This run uses the IHP SG13G2 PDK with a modified .lib file. The gates' delay, capacitance and power values were changed, so the results differ from those of the original IHP SG13G2. The other PDK files (.lef, .gds, wire RC) are unchanged.

`config.mk`:
```
export PLATFORM = ihp-sg13g2
export DESIGN_NAME = hazard_ctrl_flat
export DESIGN_NICKNAME = d
export VERILOG_FILES = /design/src/rtl/hazard_ctrl_pkg.sv /design/src/rtl/hazard_ctrl_if.sv /design/src/rtl/hazard_ctrl_md_timer.sv /design/src/rtl/hazard_ctrl.sv /design/src/flat_wrapper.sv
export SDC_FILE = /design/constraint.sdc
export NUM_CORES = 1
export LEC_CHECK = 0
export BUFFER_PORTS_ARGS = -buffer_cell sg13g2_buf_2
export CORE_AREA = 20 20 83 86
export CTS_CLUSTER_DIAMETER = 40
export CTS_CLUSTER_SIZE = 5
export DETAILED_ROUTE_END_ITERATION = 16
export DIE_AREA = 0 0 103 106
export HOLD_SLACK_MARGIN = 0.05
export LIB_FILES = /design/modified/sg13g2_stdcell_typ_1p20V_25C.lib
export PLACE_DENSITY = 0.56
export SLEW_MARGIN = 20
export SYNTH_ARGS = -nofsm -noshare
export SYNTH_HDL_FRONTEND = slang
export SYNTH_SLANG_ARGS = --single-unit
```
`constraint.sdc`:
```
create_clock -name clk -period 0.8 [get_ports clk]
set_input_delay 0.04 -clock clk [delete_from_list [all_inputs] [get_ports clk]]
set_output_delay 0.04 -clock clk [all_outputs]
set_load 0.02 [all_outputs]
```
`src/rtl/hazard_ctrl_pkg.sv`:
```
// Shared constants for the pipeline hazard controller: multiply/divide timer
// state encoding, forwarding selects, tuse/tnew encoding and default latencies.
package hazard_ctrl_pkg;

    localparam logic [0:0] MD_IDLE = 1'b0;
    localparam logic [0:0] MD_BUSY = 1'b1;

    localparam logic [1:0] FWD_GRF  = 2'd0;
    localparam logic [1:0] FWD_E    = 2'd1;
    localparam logic [1:0] FWD_M    = 2'd2;
    localparam logic [1:0] FWD_RSVD = 2'd3;

    // tuse of 3 means the operand is never read, so it can never trail a producer.
    localparam logic [1:0] TUSE_NONE  = 2'd3;
    localparam logic [1:0] TNEW_READY = 2'd0;

    localparam int MULT_CYC_DEF = 5;
    localparam int DIV_CYC_DEF  = 10;

    function automatic int eff_cyc(input int n);
        return (n < 1) ? 1 : n;
    endfunction

endpackage

```
`src/rtl/hazard_ctrl_if.sv`:
```
// Pipeline-side bundle of decode/execute/memory hazard information and the
// resulting stall and forwarding controls.
interface hazard_ctrl_if;
    import hazard_ctrl_pkg::*;

    logic [4:0] rs_D;
    logic [4:0] rt_D;
    logic [1:0] tuse_rs_D;
    logic [1:0] tuse_rt_D;
    logic       md_use_D;
    logic [4:0] RDst_E;
    logic [4:0] RDst_M;
    logic [1:0] tnew_E;
    logic [1:0] tnew_M;
    logic       md_start_E;
    logic       md_div_E;

    logic       pc_en;
    logic       d_en;
    logic       e_clr;
    logic       md_busy;
    logic [1:0] fwd_rs_D;
    logic [1:0] fwd_rt_D;
    logic [0:0] md_state;

    // No valid/ready pair: md_start_E is a single-cycle pulse with md_div_E
    // qualified by it; every other input is a level sampled in the same cycle.
    modport master (
        output rs_D, rt_D, tuse_rs_D, tuse_rt_D, md_use_D,
        output RDst_E, RDst_M, tnew_E, tnew_M, md_start_E, md_div_E,
        input  pc_en, d_en, e_clr, md_busy, fwd_rs_D, fwd_rt_D, md_state
    );

    modport slave (
        input  rs_D, rt_D, tuse_rs_D, tuse_rt_D, md_use_D,
        input  RDst_E, RDst_M, tnew_E, tnew_M, md_start_E, md_div_E,
        output pc_en, d_en, e_clr, md_busy, fwd_rs_D, fwd_rt_D, md_state
    );

endinterface

```
`src/rtl/hazard_ctrl_md_timer.sv`:
```
// HI/LO unit occupancy timer: counts the busy cycles of a mult/div after it
// leaves E; busy is high for exactly N cycles following the start cycle.
module md_timer
    import hazard_ctrl_pkg::*;
#(
    parameter int MULT_CYC = MULT_CYC_DEF,
    parameter int DIV_CYC  = DIV_CYC_DEF
) (
    input  logic       clk,
    input  logic       reset,
    input  logic       start,
    input  logic       is_div,
    output logic       busy,
    output logic [0:0] state_dbg
);

    localparam int MULT_N = eff_cyc(MULT_CYC);
    localparam int DIV_N  = eff_cyc(DIV_CYC);
    localparam int MAX_N  = (MULT_N > DIV_N) ? MULT_N : DIV_N;
    localparam int CNT_W  = $clog2(MAX_N + 1);

    localparam logic [CNT_W-1:0] MULT_LD = CNT_W'(MULT_N);
    localparam logic [CNT_W-1:0] DIV_LD  = CNT_W'(DIV_N);
    localparam logic [CNT_W-1:0] CNT_ONE = CNT_W'(1);

    logic [0:0]       state;
    logic [CNT_W-1:0] cnt;

    // A start while already busy restarts the count with the new latency.
    always_ff @(posedge clk or negedge reset) begin
        if (!reset) begin
            state <= MD_IDLE;
            cnt   <= '0;
        end else if (start) begin
            state <= MD_BUSY;
            cnt   <= is_div ? DIV_LD : MULT_LD;
        end else if (state == MD_BUSY) begin
            if (cnt == CNT_ONE) begin
                state <= MD_IDLE;
                cnt   <= '0;
            end else begin
                cnt <= cnt - CNT_ONE;
            end
        end
    end

    assign busy      = (state == MD_BUSY);
    assign state_dbg = state;

endmodule

```
`src/rtl/hazard_ctrl.sv`:
```
// Pipeline hazard controller: decode-stage stall decision, bubble insertion
// and operand forwarding selects, plus the HI/LO busy timer.
module hazard_ctrl
    import hazard_ctrl_pkg::*;
#(
    parameter int MULT_CYC = MULT_CYC_DEF,
    parameter int DIV_CYC  = DIV_CYC_DEF
) (
    input logic          clk,
    input logic          reset,
    hazard_ctrl_if.slave bus
);

    logic       stall_rs;
    logic       stall_rt;
    logic       stall_md;
    logic       stall;
    logic       md_busy;
    logic [0:0] md_state;

    md_timer #(
        .MULT_CYC (MULT_CYC),
        .DIV_CYC  (DIV_CYC)
    ) u_md_timer (
        .clk       (clk),
        .reset     (reset),
        .start     (bus.md_start_E),
        .is_div    (bus.md_div_E),
        .busy      (md_busy),
        .state_dbg (md_state)
    );

    // A source must wait when a later stage will write it later than D needs it.
    function automatic logic src_stall(
        input logic [4:0] src, input logic [1:0] tuse,
        input logic [4:0] dst_e, input logic [1:0] tnew_e,
        input logic [4:0] dst_m, input logic [1:0] tnew_m
    );
        return (src != 5'd0) &&
               (((src == dst_e) && (tuse < tnew_e)) ||
                ((src == dst_m) && (tuse < tnew_m)));
    endfunction

    function automatic logic [1:0] src_fwd(
        input logic [4:0] src,
        input logic [4:0] dst_e, input logic [1:0] tnew_e,
        input logic [4:0] dst_m, input logic [1:0] tnew_m
    );
        if ((src != 5'd0) && (src == dst_e) && (tnew_e == TNEW_READY))
            return FWD_E;
        else if ((src != 5'd0) && (src == dst_m) && (tnew_m == TNEW_READY))
            return FWD_M;
        else
            return FWD_GRF;
    endfunction

    always_comb begin
        stall_rs = src_stall(bus.rs_D, bus.tuse_rs_D, bus.RDst_E, bus.tnew_E,
                             bus.RDst_M, bus.tnew_M);
        stall_rt = src_stall(bus.rt_D, bus.tuse_rt_D, bus.RDst_E, bus.tnew_E,
                             bus.RDst_M, bus.tnew_M);
        // The start cycle itself is covered by md_start_E; md_busy covers the rest.
        stall_md = bus.md_use_D && (md_busy || bus.md_start_E);
        stall    = stall_rs || stall_rt || stall_md;
    end

    assign bus.pc_en    = !stall;
    assign bus.d_en     = !stall;
    assign bus.e_clr    = stall;
    assign bus.md_busy  = md_busy;
    assign bus.md_state = md_state;
    assign bus.fwd_rs_D = src_fwd(bus.rs_D, bus.RDst_E, bus.tnew_E, bus.RDst_M, bus.tnew_M);
    assign bus.fwd_rt_D = src_fwd(bus.rt_D, bus.RDst_E, bus.tnew_E, bus.RDst_M, bus.tnew_M);

endmodule
```
`src/flat_wrapper.sv`:
```
// flat-port wrapper written by rule: the top's interface ports become plain ports
module hazard_ctrl_flat import hazard_ctrl_pkg::*;
#(
    parameter int MULT_CYC = MULT_CYC_DEF,
    parameter int DIV_CYC  = DIV_CYC_DEF
)
  (clk, reset, bus_rs_D, bus_rt_D, bus_tuse_rs_D, bus_tuse_rt_D, bus_md_use_D, bus_RDst_E, bus_RDst_M, bus_tnew_E, bus_tnew_M, bus_md_start_E, bus_md_div_E, bus_pc_en, bus_d_en, bus_e_clr, bus_md_busy, bus_fwd_rs_D, bus_fwd_rt_D, bus_md_state);
  hazard_ctrl_if bus_i ();
  input logic clk;
  input logic reset;
  input wire logic [$bits(bus_i.rs_D)-1:0] bus_rs_D;
  input wire logic [$bits(bus_i.rt_D)-1:0] bus_rt_D;
  input wire logic [$bits(bus_i.tuse_rs_D)-1:0] bus_tuse_rs_D;
  input wire logic [$bits(bus_i.tuse_rt_D)-1:0] bus_tuse_rt_D;
  input wire logic [$bits(bus_i.md_use_D)-1:0] bus_md_use_D;
  input wire logic [$bits(bus_i.RDst_E)-1:0] bus_RDst_E;
  input wire logic [$bits(bus_i.RDst_M)-1:0] bus_RDst_M;
  input wire logic [$bits(bus_i.tnew_E)-1:0] bus_tnew_E;
  input wire logic [$bits(bus_i.tnew_M)-1:0] bus_tnew_M;
  input wire logic [$bits(bus_i.md_start_E)-1:0] bus_md_start_E;
  input wire logic [$bits(bus_i.md_div_E)-1:0] bus_md_div_E;
  output wire logic [$bits(bus_i.pc_en)-1:0] bus_pc_en;
  output wire logic [$bits(bus_i.d_en)-1:0] bus_d_en;
  output wire logic [$bits(bus_i.e_clr)-1:0] bus_e_clr;
  output wire logic [$bits(bus_i.md_busy)-1:0] bus_md_busy;
  output wire logic [$bits(bus_i.fwd_rs_D)-1:0] bus_fwd_rs_D;
  output wire logic [$bits(bus_i.fwd_rt_D)-1:0] bus_fwd_rt_D;
  output wire logic [$bits(bus_i.md_state)-1:0] bus_md_state;
  assign bus_i.rs_D = bus_rs_D;
  assign bus_i.rt_D = bus_rt_D;
  assign bus_i.tuse_rs_D = bus_tuse_rs_D;
  assign bus_i.tuse_rt_D = bus_tuse_rt_D;
  assign bus_i.md_use_D = bus_md_use_D;
  assign bus_i.RDst_E = bus_RDst_E;
  assign bus_i.RDst_M = bus_RDst_M;
  assign bus_i.tnew_E = bus_tnew_E;
  assign bus_i.tnew_M = bus_tnew_M;
  assign bus_i.md_start_E = bus_md_start_E;
  assign bus_i.md_div_E = bus_md_div_E;
  assign bus_pc_en = bus_i.pc_en;
  assign bus_d_en = bus_i.d_en;
  assign bus_e_clr = bus_i.e_clr;
  assign bus_md_busy = bus_i.md_busy;
  assign bus_fwd_rs_D = bus_i.fwd_rs_D;
  assign bus_fwd_rt_D = bus_i.fwd_rt_D;
  assign bus_md_state = bus_i.md_state;
  hazard_ctrl #(.MULT_CYC(MULT_CYC), .DIV_CYC(DIV_CYC)) u_core (.clk(clk), .reset(reset), .bus(bus_i));
endmodule
```
`ihp-sg13g2_excerpts/config.mk`:
```
# From ihp-sg13g2/config.mk (excerpt)
# A value set with ?= is a default, which the design's own settings replace.
export DONT_USE_CELLS += \
sg13g2_lgcp_1 \
sg13g2_sighold \
sg13g2_slgcp_1 \
sg13g2_dfrbp_2
export MIN_ROUTING_LAYER    ?= Metal2
export MAX_ROUTING_LAYER    ?= Metal5
```
`ihp-sg13g2_excerpts/tech.lef`:
```
# From ihp-sg13g2/lef/sg13g2_tech.lef (excerpt)
LAYER Metal1
  TYPE ROUTING ;
  DIRECTION HORIZONTAL ;
  PITCH 0.42 ;
  WIDTH 0.16 ;
END Metal1
LAYER Metal2
  TYPE ROUTING ;
  DIRECTION VERTICAL ;
  PITCH 0.48 ;
  WIDTH 0.20 ;
END Metal2
LAYER Metal3
  TYPE ROUTING ;
  DIRECTION HORIZONTAL ;
  PITCH 0.42 ;
  WIDTH 0.20 ;
END Metal3
LAYER Metal4
  TYPE ROUTING ;
  DIRECTION VERTICAL ;
  PITCH 0.48 ;
  WIDTH 0.20 ;
END Metal4
LAYER Metal5
  TYPE ROUTING ;
  DIRECTION HORIZONTAL ;
  PITCH 0.42 ;
  WIDTH 0.20 ;
END Metal5
# From ihp-sg13g2/lef/sg13g2_stdcell.lef (excerpt)
SITE CoreSite
  CLASS CORE ;
  SIZE 0.48 BY 3.78 ;
END CoreSite
```
`ihp-sg13g2_excerpts/setRC.tcl`:
```
# From ihp-sg13g2/setRC.tcl (excerpt)
# Resistance in kohm and capacitance in pF, per um of wire. Final timing uses extracted values instead.
set_layer_rc -layer Metal2 -resistance 2.53519E-03 -capacitance 1.69121E-04
set_layer_rc -layer Metal3 -resistance 1.54329E-03 -capacitance 1.82832E-04
set_layer_rc -layer Metal4 -resistance 6.31424E-04 -capacitance 1.66454E-04
set_layer_rc -layer Metal5 -resistance 6.84051E-04 -capacitance 8.57431E-05
set_wire_rc -signal -resistance 2.07259E-03 -capacitance 1.73072E-04
set_wire_rc -clock -resistance 2.48603E-03 -capacitance 1.44812E-04
```
`ihp-sg13g2_excerpts/modified/cells.lib`:
```
/* Modified .lib (not the original IHP SG13G2 values) */
/* An excerpt, not the whole library; the values are the modified ones that the flow read. Cells:
   for some kinds of gate, the type with the most total area after synthesis of run 1. Some cells of
   the worst setup path after layout of run 1 are included. Some of that path's arcs have their
   delay table, with only the index points near the path's slews and loads. Of an arc's conditions,
   only those that set its delay on the path are kept. Further tables are examples, with their first
   few index points only. Everything else is left out. */
/* /design/modified/sg13g2_stdcell_typ_1p20V_25C.lib (modified) */
library (sg13g2_stdcell_typ_1p20V_25C) {
  delay_model : table_lookup;
  capacitive_load_unit (1,pf);
  leakage_power_unit : "1pW";
  time_unit : "1ns";
  voltage_unit : "1V";
  nom_voltage : 1.2;
  power_lut_template (POWER_7x7ds1) {
    variable_1 : input_transition_time;
    variable_2 : total_output_net_capacitance;
  }
  lu_table_template (TIMING_DELAY_7x7ds1) {
    variable_1 : input_net_transition;
    variable_2 : total_output_net_capacitance;
  }
  power_lut_template (passive_POWER_7x1ds1) {
    variable_1 : input_transition_time;
  }
  cell (sg13g2_a221oi_1) {
    area : 14.5152;
    cell_leakage_power : 219.42;
    pin (Y) {
      direction : "output";
      function : "!((A1*A2)+(B1*B2)+C1)";
      timing () {
        related_pin : "B1";
        timing_sense : negative_unate;
        timing_type : combinational;
        when : "(A1 * !A2 * B2 * !C1)";
        cell_fall (TIMING_DELAY_7x7ds1) {
          index_1 ("0.0186, 0.0966, 0.174");
          index_2 ("0.001, 0.0234");
          values ( \
            "0.0466127, 0.143354", \
            "0.0787799, 0.186524", \
            "0.0992561, 0.224624" \
          );
        }
      }
    }
    pin (A1) {
      direction : "input";
      capacitance : 0.00225458;
    }
    pin (A2) {
      direction : "input";
      capacitance : 0.00228188;
    }
    pin (B1) {
      direction : "input";
      capacitance : 0.00222264;
    }
    pin (B2) {
      direction : "input";
      capacitance : 0.00229565;
    }
    pin (C1) {
      direction : "input";
      capacitance : 0.00217048;
    }
  }
  cell (sg13g2_and3_1) {
    area : 12.7008;
    cell_leakage_power : 140.796;
    pin (X) {
      direction : "output";
      function : "(A*B*C)";
      timing () {
        related_pin : "A";
        timing_sense : positive_unate;
        timing_type : combinational;
        cell_rise (TIMING_DELAY_7x7ds1) {
          index_1 ("0.0186, 0.0966");
          index_2 ("0.001, 0.0234, 0.039");
          values ( \
            "0.0970924, 0.178749, 0.226229", \
            "0.131436, 0.213643, 0.261435" \
          );
        }
      }
    }
    pin (A) {
      direction : "input";
      capacitance : 0.00235822;
    }
    pin (B) {
      direction : "input";
      capacitance : 0.0023384;
    }
    pin (C) {
      direction : "input";
      capacitance : 0.00234591;
    }
  }
  cell (sg13g2_buf_1) {
    area : 7.2576;
    cell_leakage_power : 133.484;
    pin (X) {
      direction : "output";
      function : "A";
    }
    pin (A) {
      direction : "input";
      capacitance : 0.00190125;
    }
  }
  cell (sg13g2_buf_16) {
    area : 45.36;
    pin (X) {
      direction : "output";
      function : "A";
      timing () {
        related_pin : "A";
        timing_sense : positive_unate;
        timing_type : combinational;
        cell_fall (TIMING_DELAY_7x7ds1) {
          index_1 ("0.0186, 0.0966");
          index_2 ("0.001, 0.3744");
          values ( \
            "0.068804, 0.14122", \
            "0.109171, 0.182998" \
          );
        }
      }
    }
    pin (A) {
      direction : "input";
      capacitance : 0.0143219;
    }
  }
  cell (sg13g2_buf_2) {
    area : 9.072;
    pin (X) {
      direction : "output";
      function : "A";
      timing () {
        related_pin : "A";
        timing_sense : positive_unate;
        timing_type : combinational;
        cell_rise (TIMING_DELAY_7x7ds1) {
          index_1 ("0.0186, 0.0966");
          index_2 ("0.001, 0.0468, 0.078");
          values ( \
            "0.0611144, 0.13756, 0.185264", \
            "0.101924, 0.179548, 0.2272" \
          );
        }
        cell_fall (TIMING_DELAY_7x7ds1) {
          index_1 ("0.0186, 0.0966, 0.174");
          index_2 ("0.001, 0.0468");
          values ( \
            "0.066542, 0.133599", \
            "0.106088, 0.174562", \
            "0.132088, 0.202639" \
          );
        }
      }
    }
    pin (A) {
      direction : "input";
      capacitance : 0.00220018;
    }
  }
  cell (sg13g2_dfrbpq_1) {
    area : 48.9888;
    cell_leakage_power : 469.675;
    pin (Q) {
      direction : "output";
      function : "IQ";
      timing () {
        related_pin : "CLK";
        timing_sense : non_unate;
        timing_type : rising_edge;
        cell_rise (TIMING_DELAY_7x7ds1) {
          index_1 ("0.0186, 0.0966");
          index_2 ("0.001, 0.0234");
          values ( \
            "0.137555, 0.194969", \
            "0.170617, 0.228538" \
          );
        }
      }
    }
    pin (CLK) {
      direction : "input";
      capacitance : 0.00252041;
      internal_power () {
        rise_power (passive_POWER_7x1ds1) {
          index_1 ("0.0186, 0.0966");
          values ( \
            "0.00596527, 0.00575667" \
          );
        }
      }
    }
    pin (D) {
      direction : "input";
      capacitance : 0.00129185;
    }
    pin (RESET_B) {
      direction : "input";
      capacitance : 0.00462886;
    }
    ff (IQ,IQN) {
      clear : "RESET_B'";
      clocked_on : "CLK";
      next_state : "D";
    }
  }
  cell (sg13g2_inv_1) {
    area : 5.4432;
    cell_leakage_power : 111.516;
    pin (Y) {
      direction : "output";
      function : "!(A)";
      timing () {
        related_pin : "A";
        timing_sense : negative_unate;
        timing_type : combinational;
        cell_rise (TIMING_DELAY_7x7ds1) {
          index_1 ("0.0186, 0.0966, 0.174");
          index_2 ("0.001, 0.0234, 0.039");
          values ( \
            "0.0178913, 0.0738603, 0.111479", \
            "0.0346551, 0.11082, 0.149938", \
            "0.0430296, 0.140096, 0.183776" \
          );
        }
      }
    }
    pin (A) {
      direction : "input";
      capacitance : 0.00255203;
    }
  }
  cell (sg13g2_mux2_1) {
    area : 18.144;
    cell_leakage_power : 416.313;
    pin (X) {
      direction : "output";
      function : "(!S*A0)+(S*A1)";
      timing () {
        related_pin : "A0";
        timing_sense : positive_unate;
        timing_type : combinational;
        cell_rise (TIMING_DELAY_7x7ds1) {
          index_1 ("0.0186, 0.0966, 0.174");
          index_2 ("0.001, 0.0234, 0.039");
          values ( \
            "0.0839835, 0.159055, 0.206242", \
            "0.121735, 0.19716, 0.24445", \
            "0.147425, 0.2238, 0.271242" \
          );
        }
      }
    }
    pin (A0) {
      direction : "input";
      capacitance : 0.00250249;
    }
    pin (A1) {
      direction : "input";
      capacitance : 0.00259615;
    }
    pin (S) {
      direction : "input";
      capacitance : 0.00454528;
    }
  }
  cell (sg13g2_nand2_1) {
    area : 7.2576;
    cell_leakage_power : 109.682;
    pin (Y) {
      direction : "output";
      function : "!(A*B)";
      internal_power () {
        related_pin : "B";
        rise_power (POWER_7x7ds1) {
          index_1 ("0.0186, 0.0966, 0.174");
          index_2 ("0.001, 0.0234, 0.039");
          values ( \
            "0.00138107, 0.00148553, 0.00146805", \
            "0.00127306, 0.00138915, 0.00139283", \
            "0.00135543, 0.00134549, 0.00137176" \
          );
        }
      }
    }
    pin (A) {
      direction : "input";
      capacitance : 0.00222217;
    }
    pin (B) {
      direction : "input";
      capacitance : 0.00229315;
    }
  }
  cell (sg13g2_nand3_1) {
    area : 9.072;
    pin (Y) {
      direction : "output";
      function : "!(A*B*C)";
      timing () {
        related_pin : "B";
        timing_sense : negative_unate;
        timing_type : combinational;
        cell_fall (TIMING_DELAY_7x7ds1) {
          index_1 ("0.0186, 0.0966");
          index_2 ("0.001, 0.0234");
          values ( \
            "0.0485165, 0.171665", \
            "0.0721638, 0.202989" \
          );
        }
      }
    }
    pin (A) {
      direction : "input";
      capacitance : 0.00221742;
    }
    pin (B) {
      direction : "input";
      capacitance : 0.00231731;
    }
    pin (C) {
      direction : "input";
      capacitance : 0.00229396;
    }
  }
  cell (sg13g2_nor4_2) {
    area : 21.7728;
    cell_leakage_power : 369.14;
    pin (Y) {
      direction : "output";
      function : "!(A+B+C+D)";
      timing () {
        related_pin : "A";
        timing_sense : negative_unate;
        timing_type : combinational;
        cell_rise (TIMING_DELAY_7x7ds1) {
          index_1 ("0.0186, 0.0966, 0.174");
          index_2 ("0.001, 0.0468, 0.078");
          values ( \
            "0.0922993, 0.320475, 0.47351", \
            "0.113428, 0.34206, 0.495644", \
            "0.127251, 0.358273, 0.512032" \
          );
        }
      }
    }
    pin (A) {
      direction : "input";
      capacitance : 0.00552852;
    }
    pin (B) {
      direction : "input";
      capacitance : 0.00548847;
    }
    pin (C) {
      direction : "input";
      capacitance : 0.00544518;
    }
    pin (D) {
      direction : "input";
      capacitance : 0.00531261;
    }
  }
  cell (sg13g2_o21ai_1) {
    area : 9.072;
    cell_leakage_power : 236.817;
    pin (Y) {
      direction : "output";
      function : "!((A1+A2)*B1)";
      timing () {
        related_pin : "A1";
        timing_sense : negative_unate;
        timing_type : combinational;
        cell_rise (TIMING_DELAY_7x7ds1) {
          index_1 ("0.0186, 0.0966");
          index_2 ("0.001, 0.0234, 0.039");
          values ( \
            "0.0441154, 0.147594, 0.218449", \
            "0.0629299, 0.168981, 0.240024" \
          );
        }
      }
    }
    pin (A1) {
      direction : "input";
      capacitance : 0.00252866;
    }
    pin (A2) {
      direction : "input";
      capacitance : 0.00250545;
    }
    pin (B1) {
      direction : "input";
      capacitance : 0.00240722;
    }
  }
  cell (sg13g2_or2_1) {
    area : 9.072;
    cell_leakage_power : 188.428;
    pin (X) {
      direction : "output";
      function : "(A+B)";
      timing () {
        related_pin : "A";
        timing_sense : positive_unate;
        timing_type : combinational;
        cell_rise (TIMING_DELAY_7x7ds1) {
          index_1 ("0.0186, 0.0966, 0.174");
          index_2 ("0.001, 0.0234, 0.039");
          values ( \
            "0.0417114, 0.0905323, 0.122673", \
            "0.0692125, 0.118421, 0.1506", \
            "0.0869478, 0.136799, 0.168949" \
          );
        }
      }
    }
    pin (A) {
      direction : "input";
      capacitance : 0.00229594;
    }
    pin (B) {
      direction : "input";
      capacitance : 0.00213632;
    }
  }
  cell (sg13g2_xor2_1) {
    area : 14.5152;
    cell_leakage_power : 203.299;
    pin (X) {
      direction : "output";
      function : "(A^B)";
      timing () {
        related_pin : "A";
        timing_sense : non_unate;
        timing_type : combinational;
        cell_rise (TIMING_DELAY_7x7ds1) {
          index_1 ("0.0186, 0.0966");
          index_2 ("0.001, 0.0234, 0.039");
          values ( \
            "0.0540281, 0.175414, 0.25855", \
            "0.0803524, 0.205866, 0.289273" \
          );
        }
      }
      internal_power () {
        related_pin : "B";
        rise_power (POWER_7x7ds1) {
          index_1 ("0.0186, 0.0966, 0.174");
          index_2 ("0.001, 0.0234");
          values ( \
            "0.0071989, 0.00677472", \
            "0.00649292, 0.00643668", \
            "0.00633523, 0.00635669" \
          );
        }
      }
    }
    pin (A) {
      direction : "input";
      capacitance : 0.00465367;
    }
    pin (B) {
      direction : "input";
      capacitance : 0.00415984;
    }
  }
}
```
The following results are with the modified .lib, not the original.
The excerpt's cells in the synthesized netlist of run 1
Cells by type: xor2_1 (number 18, total area 261.3 um2); dfrbpq_1 (number 5, total area 244.9 um2); nand2_1 (number 11, total area 79.8 um2); o21ai_1 (number 8, total area 72.6 um2); nor4_2 (number 3, total area 65.3 um2); a221oi_1 (number 4, total area 58.1 um2); or2_1 (number 5, total area 45.4 um2); mux2_1 (number 2, total area 36.3 um2); inv_1 (number 5, total area 27.2 um2); buf_1 (number 3, total area 21.8 um2); and3_1 (number 1, total area 12.7 um2); nand3_1 (number 1, total area 9.1 um2); types not in the excerpt (11) (number 26, total area 266.7 um2); all cells (number 92, total area 1201.1 um2).

Worst setup path after layout of run 1, arc by arc
Loads are pin plus wire capacitance. Wire resistance can move a delay away from a plain table lookup.

Path kind: input to output. Arrival at the input port: 0.0400 ns.

Arcs: buf_16 (arc A to X, edge in and out fall to fall, input wire delay 0.0003 ns, input transition 0.0005 ns, fanout 4, output load 0.0164 pF, arc delay 0.0624 ns, output arrival 0.1027 ns); nor4_2 (arc A to Y, edge in and out fall to rise, input wire delay 0.0002 ns, input transition 0.0201 ns, fanout 2, output load 0.0077 pF, arc delay 0.1259 ns, output arrival 0.2287 ns); a221oi_1 (arc B1 to Y, edge in and out rise to fall, input wire delay 0.0000 ns, input transition 0.1033 ns, fanout 1, output load 0.0034 pF, arc delay 0.0925 ns, output arrival 0.3212 ns); buf_2 (arc A to X, edge in and out fall to fall, input wire delay 0.0000 ns, input transition 0.0731 ns, fanout 2, output load 0.0132 pF, arc delay 0.1122 ns, output arrival 0.4334 ns); nand4_1 (arc B to Y, edge in and out fall to rise, input wire delay 0.0003 ns, input transition 0.0368 ns, fanout 1, output load 0.0031 pF, arc delay 0.0402 ns, output arrival 0.4739 ns); nand3_1 (arc B to Y, edge in and out rise to fall, input wire delay 0.0000 ns, input transition 0.0345 ns, fanout 2, output load 0.0073 pF, arc delay 0.0884 ns, output arrival 0.5623 ns); nor2_1 (arc A to Y, edge in and out fall to rise, input wire delay 0.0001 ns, input transition 0.0769 ns, fanout 2, output load 0.0063 pF, arc delay 0.0762 ns, output arrival 0.6386 ns); buf_2 (arc A to X, edge in and out rise to rise, input wire delay 0.0000 ns, input transition 0.0601 ns, fanout 1, output load 0.0232 pF, arc delay 0.1200 ns, output arrival 0.7586 ns).

Arrival time: 0.7590 ns. Data required time: 0.7600 ns. Slack: 0.0010 ns.

The following results are with the modified .lib, not the original.
==> results.json, run 1 <==
{
  "start_kind": "input pin",
  "antenna_found_initial": 0,
  "drc_errors": 0,
  "synth_cells": 92,
  "io_buffers": 41,
  "power_mw": 0.634,
  "insertion_delay_ns": 0.16,
  "min_period_ns": 0.799,
  "syn_area_mm2": 0.00120,
  "hold_viol": 0,
  "r2r_start": "u_core.u_md_timer.cnt[0]",
  "ys_warn_count": 1,
  "synthTopCellsByArea": "xor2_1 22%, dfrbpq_1 20%, nand2_1 6.6%",
  "slew_violations": 0,
  "max_cap_viol_count": 0,
  "fin_cells": 142,
  "cts_root_buf": "buf_2",
  "p_per_area_mw_per_mm2": 323,
  "ios": 42,
  "status": "finished, final reports clean",
  "wl_metal3_mm": 1.46,
  "dr.pass1.iters": 4,
  "max_freq_mhz": 1250,
  "routed_wl_mm": 3.66,
  "hold_end": "u_core.u_md_timer.cnt[0]",
  "grt_pass1_vias": 793,
  "tapCellCount": 0,
  "fin_skew_ns": 0.00289,
  "gp_congestion": 0.516,
  "yosys_register_bits": 5,
  "synthTopCellsByCount": "18 x xor2_1, 11 x nand2_1, 8 x o21ai_1",
  "start_util_pct": 31.8,
  "ys_types": 23,
  "setup_viol": 0,
  "gr-total-overflow": 0,
  "cts_max_level": 1,
  "wl_metal2_mm": 2.16,
  "hp-start": "bus_md_start_E",
  "r2r_end": "u_core.u_md_timer.cnt[3]",
  "slew_headroom_pct": 91.2,
  "reg2reg_slack_ns": 0.08,
  "finalNetCount": 176,
  "core-area_mm2": 0.00377,
  "wl_per_cell_um": 25.8,
  "power.leakage_nw": 155,
  "synth_nets": 125,
  "num_antenna_cells": 0,
  "tightest_slew_ns": 0.220,
  "vias": 801,
  "grt_pass1_wl_mm": 5.27,
  "yosysMostFrequentCell": "xor2_1",
  "fin_crit_sh_pct": 99.9,
  "numClockSinks": 5,
  "die_area_mm2": 0.0109,
  "drt_iter0_drc": 57,
  "rsz0062_at_grt": "true",
  "antenna_left": 0,
  "cp_max_fo": 4,
  "cts_made_buffers": 3,
  "row_count": 16,
  "cts_tree": "built",
  "yosys.area.top_type": "xor2_1",
  "grtUsageTotal_pct": 4.54,
  "min_path_cells": 2,
  "ys_seq_area_share_pct": 20.4,
  "area_growth_pct": 63.4,
  "synth.avg_cell_area_um2": 13.1,
  "fp.dieH_um": 106,
  "drv_fanout": 0,
  "dp_hpwl_mm": 3.06,
  "top_layer": "Metal4",
  "max-clock-path-buffers": 2,
  "die_w_um": 103,
  "crit_required_ns": 0.76,
  "vias_per_cell": 5.64,
  "vdd_drop_max_mv": 5.17,
  "critical_path_arrival_ns": 0.76,
  "crit_path_end_kind": "output pin",
  "min_path_type": "input pin to register",
  "path_clk_slew_ns": 0.04,
  "drive_gt1_share_pct": 39.4,
  "reg2reg_depth": 4,
  "grt_max_degree": 9,
  "synth_top_flop_cell": "dfrbpq_1",
  "dp_cells": 135,
  "synth.top_cell.area_share_pct": 21.8,
  "path_class": "input pin to output pin",
  "route.metal4.wl_um": 36
}
-- through the flow --
step / hold slack, ns / util [%] / setup slack [ns] / area (µm²) / setup TNS, ns
floorplan: 0.111 / - / 0.0524 / 1200 / 0
global placement: 0.205 / 42.1 / -0.0463 / 1590 / -0.123
detailed placement: 0.214 / 42.1 / -0.0404 / 1590 / -0.119
CTS: 0.0837 / 44.8 / 0.00225 / 1690 / 0
global route: 0.0822 / 52.0 / -0.0555 / 1960 / -0.218
finish: 0.0824 / 52.0 / 0.00105 / 1960 / 0
-- report_power, final --
group | internal (mW) | switching (mW) | total [mW]
clock | 0.0415 | 0.0622 | 0.104
sequential | 0.208 | 0.0202 | 0.228
combinational | 0.152 | 0.150 | 0.302
total | 0.401 | 0.232 | 0.634
-- final cells by class --
cell class,instances,area [µm²]
clock buffers,3,27.2
fillers,226,1810
inverters,5,29.0
repair buffers,49,717
multi-input cells,79,940
clock inverters,1,5.44
flip-flops and latches,5,245
-- cell usage in the layout (no fill, tap or decap), drive strengths merged, types with 2 or more instances in the layout --
cell type and n:
buf 51, xor2 18, nand2 11, o21ai 8, inv 6, nor3 6
or2 5, nor4 5, dfrbpq 5, a221oi 4, nand4 4, nand2b 4
nor2 4, a21oi 2, mux2 2
-- worst max-delay path by stage --
stage	endpoint	from	cells past startpoint
finish	bus_pc_en	bus_rs_D[0]	8
global route	bus_d_en	bus_rs_D[0]	8
global placement	bus_e_clr	bus_rs_D[0]	7
CTS	bus_pc_en	bus_rt_D[0]	7
floorplan	bus_pc_en	bus_rt_D[3]	6
detailed placement	bus_e_clr	bus_rs_D[0]	7
-- flip-flops by register name, indices dropped and copies added, names as in the netlist --
name	flops
u_core.u_md_timer.cnt	4
u_core.u_md_timer.busy	1
-- critical path: stages --
cell      delay, ns
buf_16         0.06
nor4_2         0.13
a221oi_1       0.09
buf_2          0.11
nand4_1        0.04
nand3_1        0.09
nor2_1         0.08
buf_2          0.12
-- per-layer routing --
layer / vias up / GRT usage, %
Metal2: 366 / 12.7
Metal5: - / 0
Metal4: 0 / 0
Metal3: 9 / 6.39
Metal1: 426 / -
-- repair_timing --
action / in CTS / in global routing
pin swaps: 3 / 15
endpoints found under the setup margin: 4 / 5
resized for setup: 4 / 19
endpoints found under the hold margin: 2 / 0
setup buffers: 2 / 3
hold buffers: 1 / 0
-- cells by family (layout without fill, tap and decap cells) --
group	Yosys count	after routing	share of synthesized area (%)
AOI/OAI and AO/OA	15	15	13.4
xor gates and xnor gates	19	19	23.0
muxes	2	2	3.02
buffers and inverters	8	58	4.08
and+or+nand+nor	43	43	36.1
DFF	5	5	20.4
Note: power is estimated with default switching activity, not from simulation.
==> inputs of run 2 (changes only) <==
--- a/config.mk
+++ b/config.mk
@@ -13,6 +13,7 @@
 export DIE_AREA = 0 0 103 106
 export HOLD_SLACK_MARGIN = 0.05
 export LIB_FILES = /design/modified/sg13g2_stdcell_typ_1p20V_25C.lib
+export MAX_ROUTING_LAYER = Metal4
 export PLACE_DENSITY = 0.56
 export SLEW_MARGIN = 20
 export SYNTH_ARGS = -nofsm -noshare
The following results are with the modified .lib, not the original.
==> run 2 against run 1 <==
Maximum frequency decreased by 0.11%. Combinational power about the same. Count of clock-buffer cells in the layout unchanged. Design area unchanged. Utilization unchanged. Hold slack got worse by 0.00084 ns. Highest routed layer unchanged. Register-to-register slack about the same. Clock skew about the same. First-iteration DRC count decreased by 11%. Cell count unchanged. Die area unchanged. Critical path type unchanged.
==> results.json, run 2 (synthesis gave the netlist of run 1 again) <==
{
  "status": "finished, final reports clean",
  "path_common_cell": "buf_2",
  "grt_pass1_vias": 801,
  "core-area_mm2": 0.00377,
  "gr-total-overflow": 0,
  "largest_register": "u_core.u_md_timer.cnt",
  "antenna_left": 0,
  "p_comb_share_pct": 47.6,
  "dp_cells": 135,
  "routed_wl_mm": 3.67,
  "crit_path_end_kind": "output pin",
  "p_per_area_mw_per_mm2": 323,
  "drive_gt1_share_pct": 39.4,
  "vdd_drop_max_mv": 5.14,
  "route.metal4.wl_um": 21,
  "io_buffers": 41,
  "vias_per_cell": 5.58,
  "cts_max_level": 1,
  "cts_root_buf": "buf_2",
  "clkPwrFrac_pct": 16.4,
  "grt_max_degree": 9,
  "rsz0062_at_grt": "true",
  "drc_errors": 0,
  "fin_skew_ns": 0.00292,
  "fin_cells": 142,
  "fp.dieH_um": 106,
  "finalNetCount": 176,
  "min_path_type": "input pin to register",
  "fin_crit_sh_pct": 100,
  "die_w_um": 103,
  "path_delay_family": "simple AND/OR/NAND/NOR gates",
  "max_cap_viol_count": 0,
  "row_count": 16,
  "pre_cts_slack_ns": -0.0404,
  "ios": 42,
  "start_util_pct": 31.8,
  "fillerInstances": 226,
  "path_cells": "buf_16 -> nor4_2 -> a221oi_1 -> buf_2 -> nand4_1 -> nand3_1 -> nor2_1 -> buf_2",
  "max-clock-path-buffers": 2,
  "fin_ws_ns": 0.000144,
  "tns_ns": 0,
  "numClockSinks": 5,
  "wl_metal2_mm": 2.18,
  "cts_tree": "built",
  "seqPwrFrac_pct": 36.0,
  "setup_viol": 0,
  "grt_pass1_wl_mm": 5.28,
  "tightest_slew_ns": 0.216,
  "largest_reg_flops": 4,
  "tapCellCount": 0,
  "p_sw_share_pct": 36.6,
  "max_freq_mhz": 1250,
  "cpPeakStageDelay_ns": 0.13,
  "slew_headroom_pct": 91.4,
  "drt_iter0_drc": 51,
  "dr.pass1.iters": 4,
  "drv_fanout": 0,
  "antenna_found_initial": 0,
  "path_clk_slew_ns": 0.04,
  "path_buf_inv": 3,
  "wl_per_cell_um": 25.8,
  "layout_commonest_cell": "buf_2",
  "final_cell_mix": "34 x buf_2, 18 x xor2_1, 10 x nand2_1",
  "dp_hpwl_mm": 3.06,
  "power_mw": 0.633,
  "crit_required_ns": 0.76,
  "p_int_mw": 0.401,
  "utilization_pct": 52.0,
  "vias": 792,
  "grtUsageTotal_pct": 6.36,
  "hold_viol": 0,
  "cp_max_fo": 4,
  "area_growth_pct": 63.4,
  "cp_slowest_cell": "nor4_2",
  "start_kind": "input pin",
  "critical_path_arrival_ns": 0.76,
  "wl_metal3_mm": 1.47,
  "cts_made_buffers": 3,
  "die_area_mm2": 0.0109,
  "path_class": "input pin to output pin",
  "num_antenna_cells": 0,
  "slew_violations": 0,
  "insertion_delay_ns": 0.16,
  "gp_congestion": 0.638,
  "power_switching_mw": 0.232,
  "power.leakage_nw": 155,
  "min_period_ns": 0.800
}
run 2: timing repair:
item / in CTS / in global routing
endpoints found under the setup margin: 4 / 5
gates cloned: 0 / 0
gates resized for setup: 4 / 19
pin swaps: 3 / 15
setup buffers: 2 / 3
hold buffers: 1 / 0
endpoints found under the hold margin: 2 / 0
run 2: routing by layer:
layer	global-route usage, %	part of all wire [%]	vias to the layer above
Metal1	-	-	426
Metal2	12.7	59	362
Metal3	6.39	40	4
Metal4	0	0.57	0
Metal5	-	0	-
run 2: through the flow:
stage | hold WS, ns | area [µm²]
3_5_place_dp | 0.214 | 1590
5_1_grt | 0.0822 | 1960
2_1_floorplan | 0.111 | 1200
6_report | 0.0815 | 1960
4_1_cts | 0.0837 | 1690
3_3_place_gp | 0.205 | 1590
run 2: path summary, 6_finish.rpt:
| kind | start | end | slack (ns) | depth (start not counted) |
|---|---|---|---|---|
| min reg2reg | u_core.u_md_timer.cnt[0] | u_core.u_md_timer.cnt[0] | 0.33 | 3 |
| max reg2reg | u_core.u_md_timer.cnt[0] | u_core.u_md_timer.cnt[3] | 0.08 | 4 |
| min | bus_md_start_E | u_core.u_md_timer.cnt[0] | 0.08 | 2 |
| max in group asynchronous | reset | u_core.u_md_timer.cnt[1] | 0.69 | 1 |
| max | bus_rs_D[0] | bus_pc_en | 0.0001 | 8 |
| min in group asynchronous | reset | u_core.u_md_timer.busy | 0.09 | 1 |
run 2: power by group through the flow:
stage                     registers, mW  logic, mW  clock network [mW]
final                             0.228      0.301               0.104
after CTS                         0.228      0.265               0.106
after floorplan                   0.229      0.147                   0
after detailed placement          0.229      0.254                   0
after global placement            0.227      0.250                   0
after global routing              0.233      0.332               0.119
run 2: layout make-up:
class                           count  area [µm²]  share of cell area (%)
Multi-Input combinational cell     79         940                    47.9
Timing Repair Buffer               49         717                    36.5
Sequential cell                     5         245                    12.5
Inverter                            5        29.0                    1.48
Clock buffer                        3        27.2                    1.39
Clock inverter                      1        5.44                   0.277
==> inputs of run 3 (changes only) <==
--- a/config.mk
+++ b/config.mk
@@ -11,10 +11,10 @@
 export CTS_CLUSTER_SIZE = 5
 export DETAILED_ROUTE_END_ITERATION = 16
 export DIE_AREA = 0 0 103 106
-export HOLD_SLACK_MARGIN = 0.05
+export HOLD_SLACK_MARGIN = 0.06
 export LIB_FILES = /design/modified/sg13g2_stdcell_typ_1p20V_25C.lib
 export MAX_ROUTING_LAYER = Metal4
-export PLACE_DENSITY = 0.56
+export PLACE_DENSITY = 0.54
 export SLEW_MARGIN = 20
 export SYNTH_ARGS = -nofsm -noshare
 export SYNTH_HDL_FRONTEND = slang
==> constraint.sdc (replaced) <==
create_clock -name clk -period 0.9 [get_ports clk]
set_input_delay 0.045 -clock clk [delete_from_list [all_inputs] [get_ports clk]]
set_output_delay 0.045 -clock clk [all_outputs]
set_load 0.02 [all_outputs]
The following results are with the modified .lib, not the original.
==> run 3 against run 2 <==
Critical path depth down 1. Clock power is 15% lower. First-iteration DRC count shrank 53%. Global-route usage decreased by 0.24 points. Largest power group unchanged. Count of clock-buffer cells in the layout unchanged. Die area unchanged. Cell count down 4.9%. Register-to-register slack better by 0.06 ns. Highest routed layer unchanged. Design area fell by 16%. Routed wire length shrank 6.8%.
==> results.json, run 3 (synthesis gave the netlist of run 1 again) <==
{
  "status": "finished, final reports clean",
  "reg2reg_depth": 4,
  "insertion_delay_ns": 0.15,
  "cts_root_buf": "buf_2",
  "dp_hpwl_mm": 3.01,
  "hold_viol": 0,
  "critical_path_arrival_ns": 0.76,
  "finalNetCount": 169,
  "drc_errors": 0,
  "tns_ns": 0,
  "vdd_drop_max_mv": 2.49,
  "vias": 759,
  "drv_fanout": 0,
  "row_count": 16,
  "rsz0062_at_grt": "false",
  "max_cap_viol_count": 0,
  "max_freq_mhz": 1240,
  "grtUsageTotal_pct": 6.12,
  "antenna_left": 0,
  "tightest_slew_ns": 0.207,
  "core-area_mm2": 0.00377,
  "gr-total-overflow": 0,
  "cts_made_buffers": 3,
  "antenna_found_initial": 0,
  "path_class": "input pin to output pin",
  "die_w_um": 103,
  "tapCellCount": 0,
  "numClockSinks": 5,
  "grt_pass1_vias": 809,
  "num_antenna_cells": 0,
  "ios": 42,
  "start_kind": "input pin",
  "layout_commonest_cell": "buf_2",
  "vias_per_cell": 5.62,
  "cts_max_level": 1,
  "drive_gt1_share_pct": 37.8,
  "cp_max_fo": 4,
  "fin_crit_sh_pct": 89.7,
  "cts_setup_buffers": 0,
  "crit_path_end_kind": "output pin",
  "crit_required_ns": 0.85,
  "grt_pass1_wl_mm": 5.21,
  "whs_ns": 0.0962,
  "largest_reg_flops": 4,
  "drt_iter0_drc": 24,
  "setup_viol": 0,
  "power.leakage_nw": 164,
  "routed_wl_mm": 3.42,
  "fp.dieH_um": 106,
  "gp_congestion": 0.658,
  "max-clock-path-buffers": 2,
  "io_buffers": 41,
  "die_area_mm2": 0.0109,
  "area_growth_pct": 38.1,
  "min_period_ns": 0.807,
  "p_per_area_mw_per_mm2": 313,
  "wl_per_cell_um": 25.3,
  "min_path_type": "input pin to async pin",
  "path_clk_slew_ns": 0.04,
  "slew_headroom_pct": 91.8,
  "cts_tree": "built",
  "grt_max_degree": 9,
  "dr.pass1.iters": 5,
  "start_util_pct": 31.8,
  "slew_violations": 0,
  "fin_skew_ns": 0.00134,
  "largest_register": "u_core.u_md_timer.cnt",
  "final_cell_mix": "41 x buf_2, 18 x xor2_1, 11 x nand2_1"
}
[run 3: cell count changes in the layout (fill, tap and decap cells not counted), sizes merged]
| cell | delta |
|---|---|
| buf | -7 |
[run 3: timing repair]
action / 4_1_cts / 5_1_grt
hold buffers: 1 / 0
resized for setup: 0 / 5
endpoints found under the setup margin: 0 / 4
hold endpoints to repair: 2 / 0
[run 3: worst paths after layout]
kind                                          start                  endpoint  slack, ns
max                                     bus_rt_D[1]                 bus_e_clr       0.09
max reg2reg                  u_core.u_md_timer.busy  u_core.u_md_timer.cnt[3]       0.14
max in group asynchronous                     reset  u_core.u_md_timer.cnt[1]       0.79
min in group clk                     bus_md_start_E  u_core.u_md_timer.cnt[2]       0.10
min reg2reg                u_core.u_md_timer.cnt[0]  u_core.u_md_timer.cnt[0]       0.33
min                                           reset  u_core.u_md_timer.cnt[0]        0.1
[run 3: final cells by class]
type,count,area (µm²)
Inverter,5,27.2
Timing Repair Buffer,42,432
Clock inverter,1,5.44
Sequential cell,5,245
Clock buffer,3,27.2
Fill cell,258,2120
Multi-Input combinational cell,79,922
[run 3: power breakdown]
group | internal [mW] | total (mW) | switching [mW]
Clock | 0.0369 | 0.0879 | 0.0509
Sequential | 0.185 | 0.204 | 0.0193
Combinational | 0.106 | 0.227 | 0.121
[run 3: stage by stage]
stage	worst slack, ns	util, %	instances	instance area, µm²	power, mW
final	0.0928	43.9	135	1660	0.519
after floorplan	0.142	-	92	1200	0.334
after global routing	0.00315	43.9	135	1660	0.562
after detailed placement	0.0739	41.1	130	1550	0.423
after global placement	0.0840	41.1	130	1550	0.421
after CTS	0.0714	42.4	135	1600	0.518
[run 3: critical path, cell delays in order]
cell      delay (ns)
buf_2           0.08
or2_1           0.08
a221oi_1        0.17
nand4_1         0.16
nand3_1         0.08
or2_1           0.07
buf_8           0.08
[run 3: metal layers]
metal   wire [µm]  GRT usage, %  up-vias
Metal5          0             -        -
Metal1          -             -      411
Metal2       1920          11.2      341
Metal3       1490          6.88        7
Metal4         16             0        0
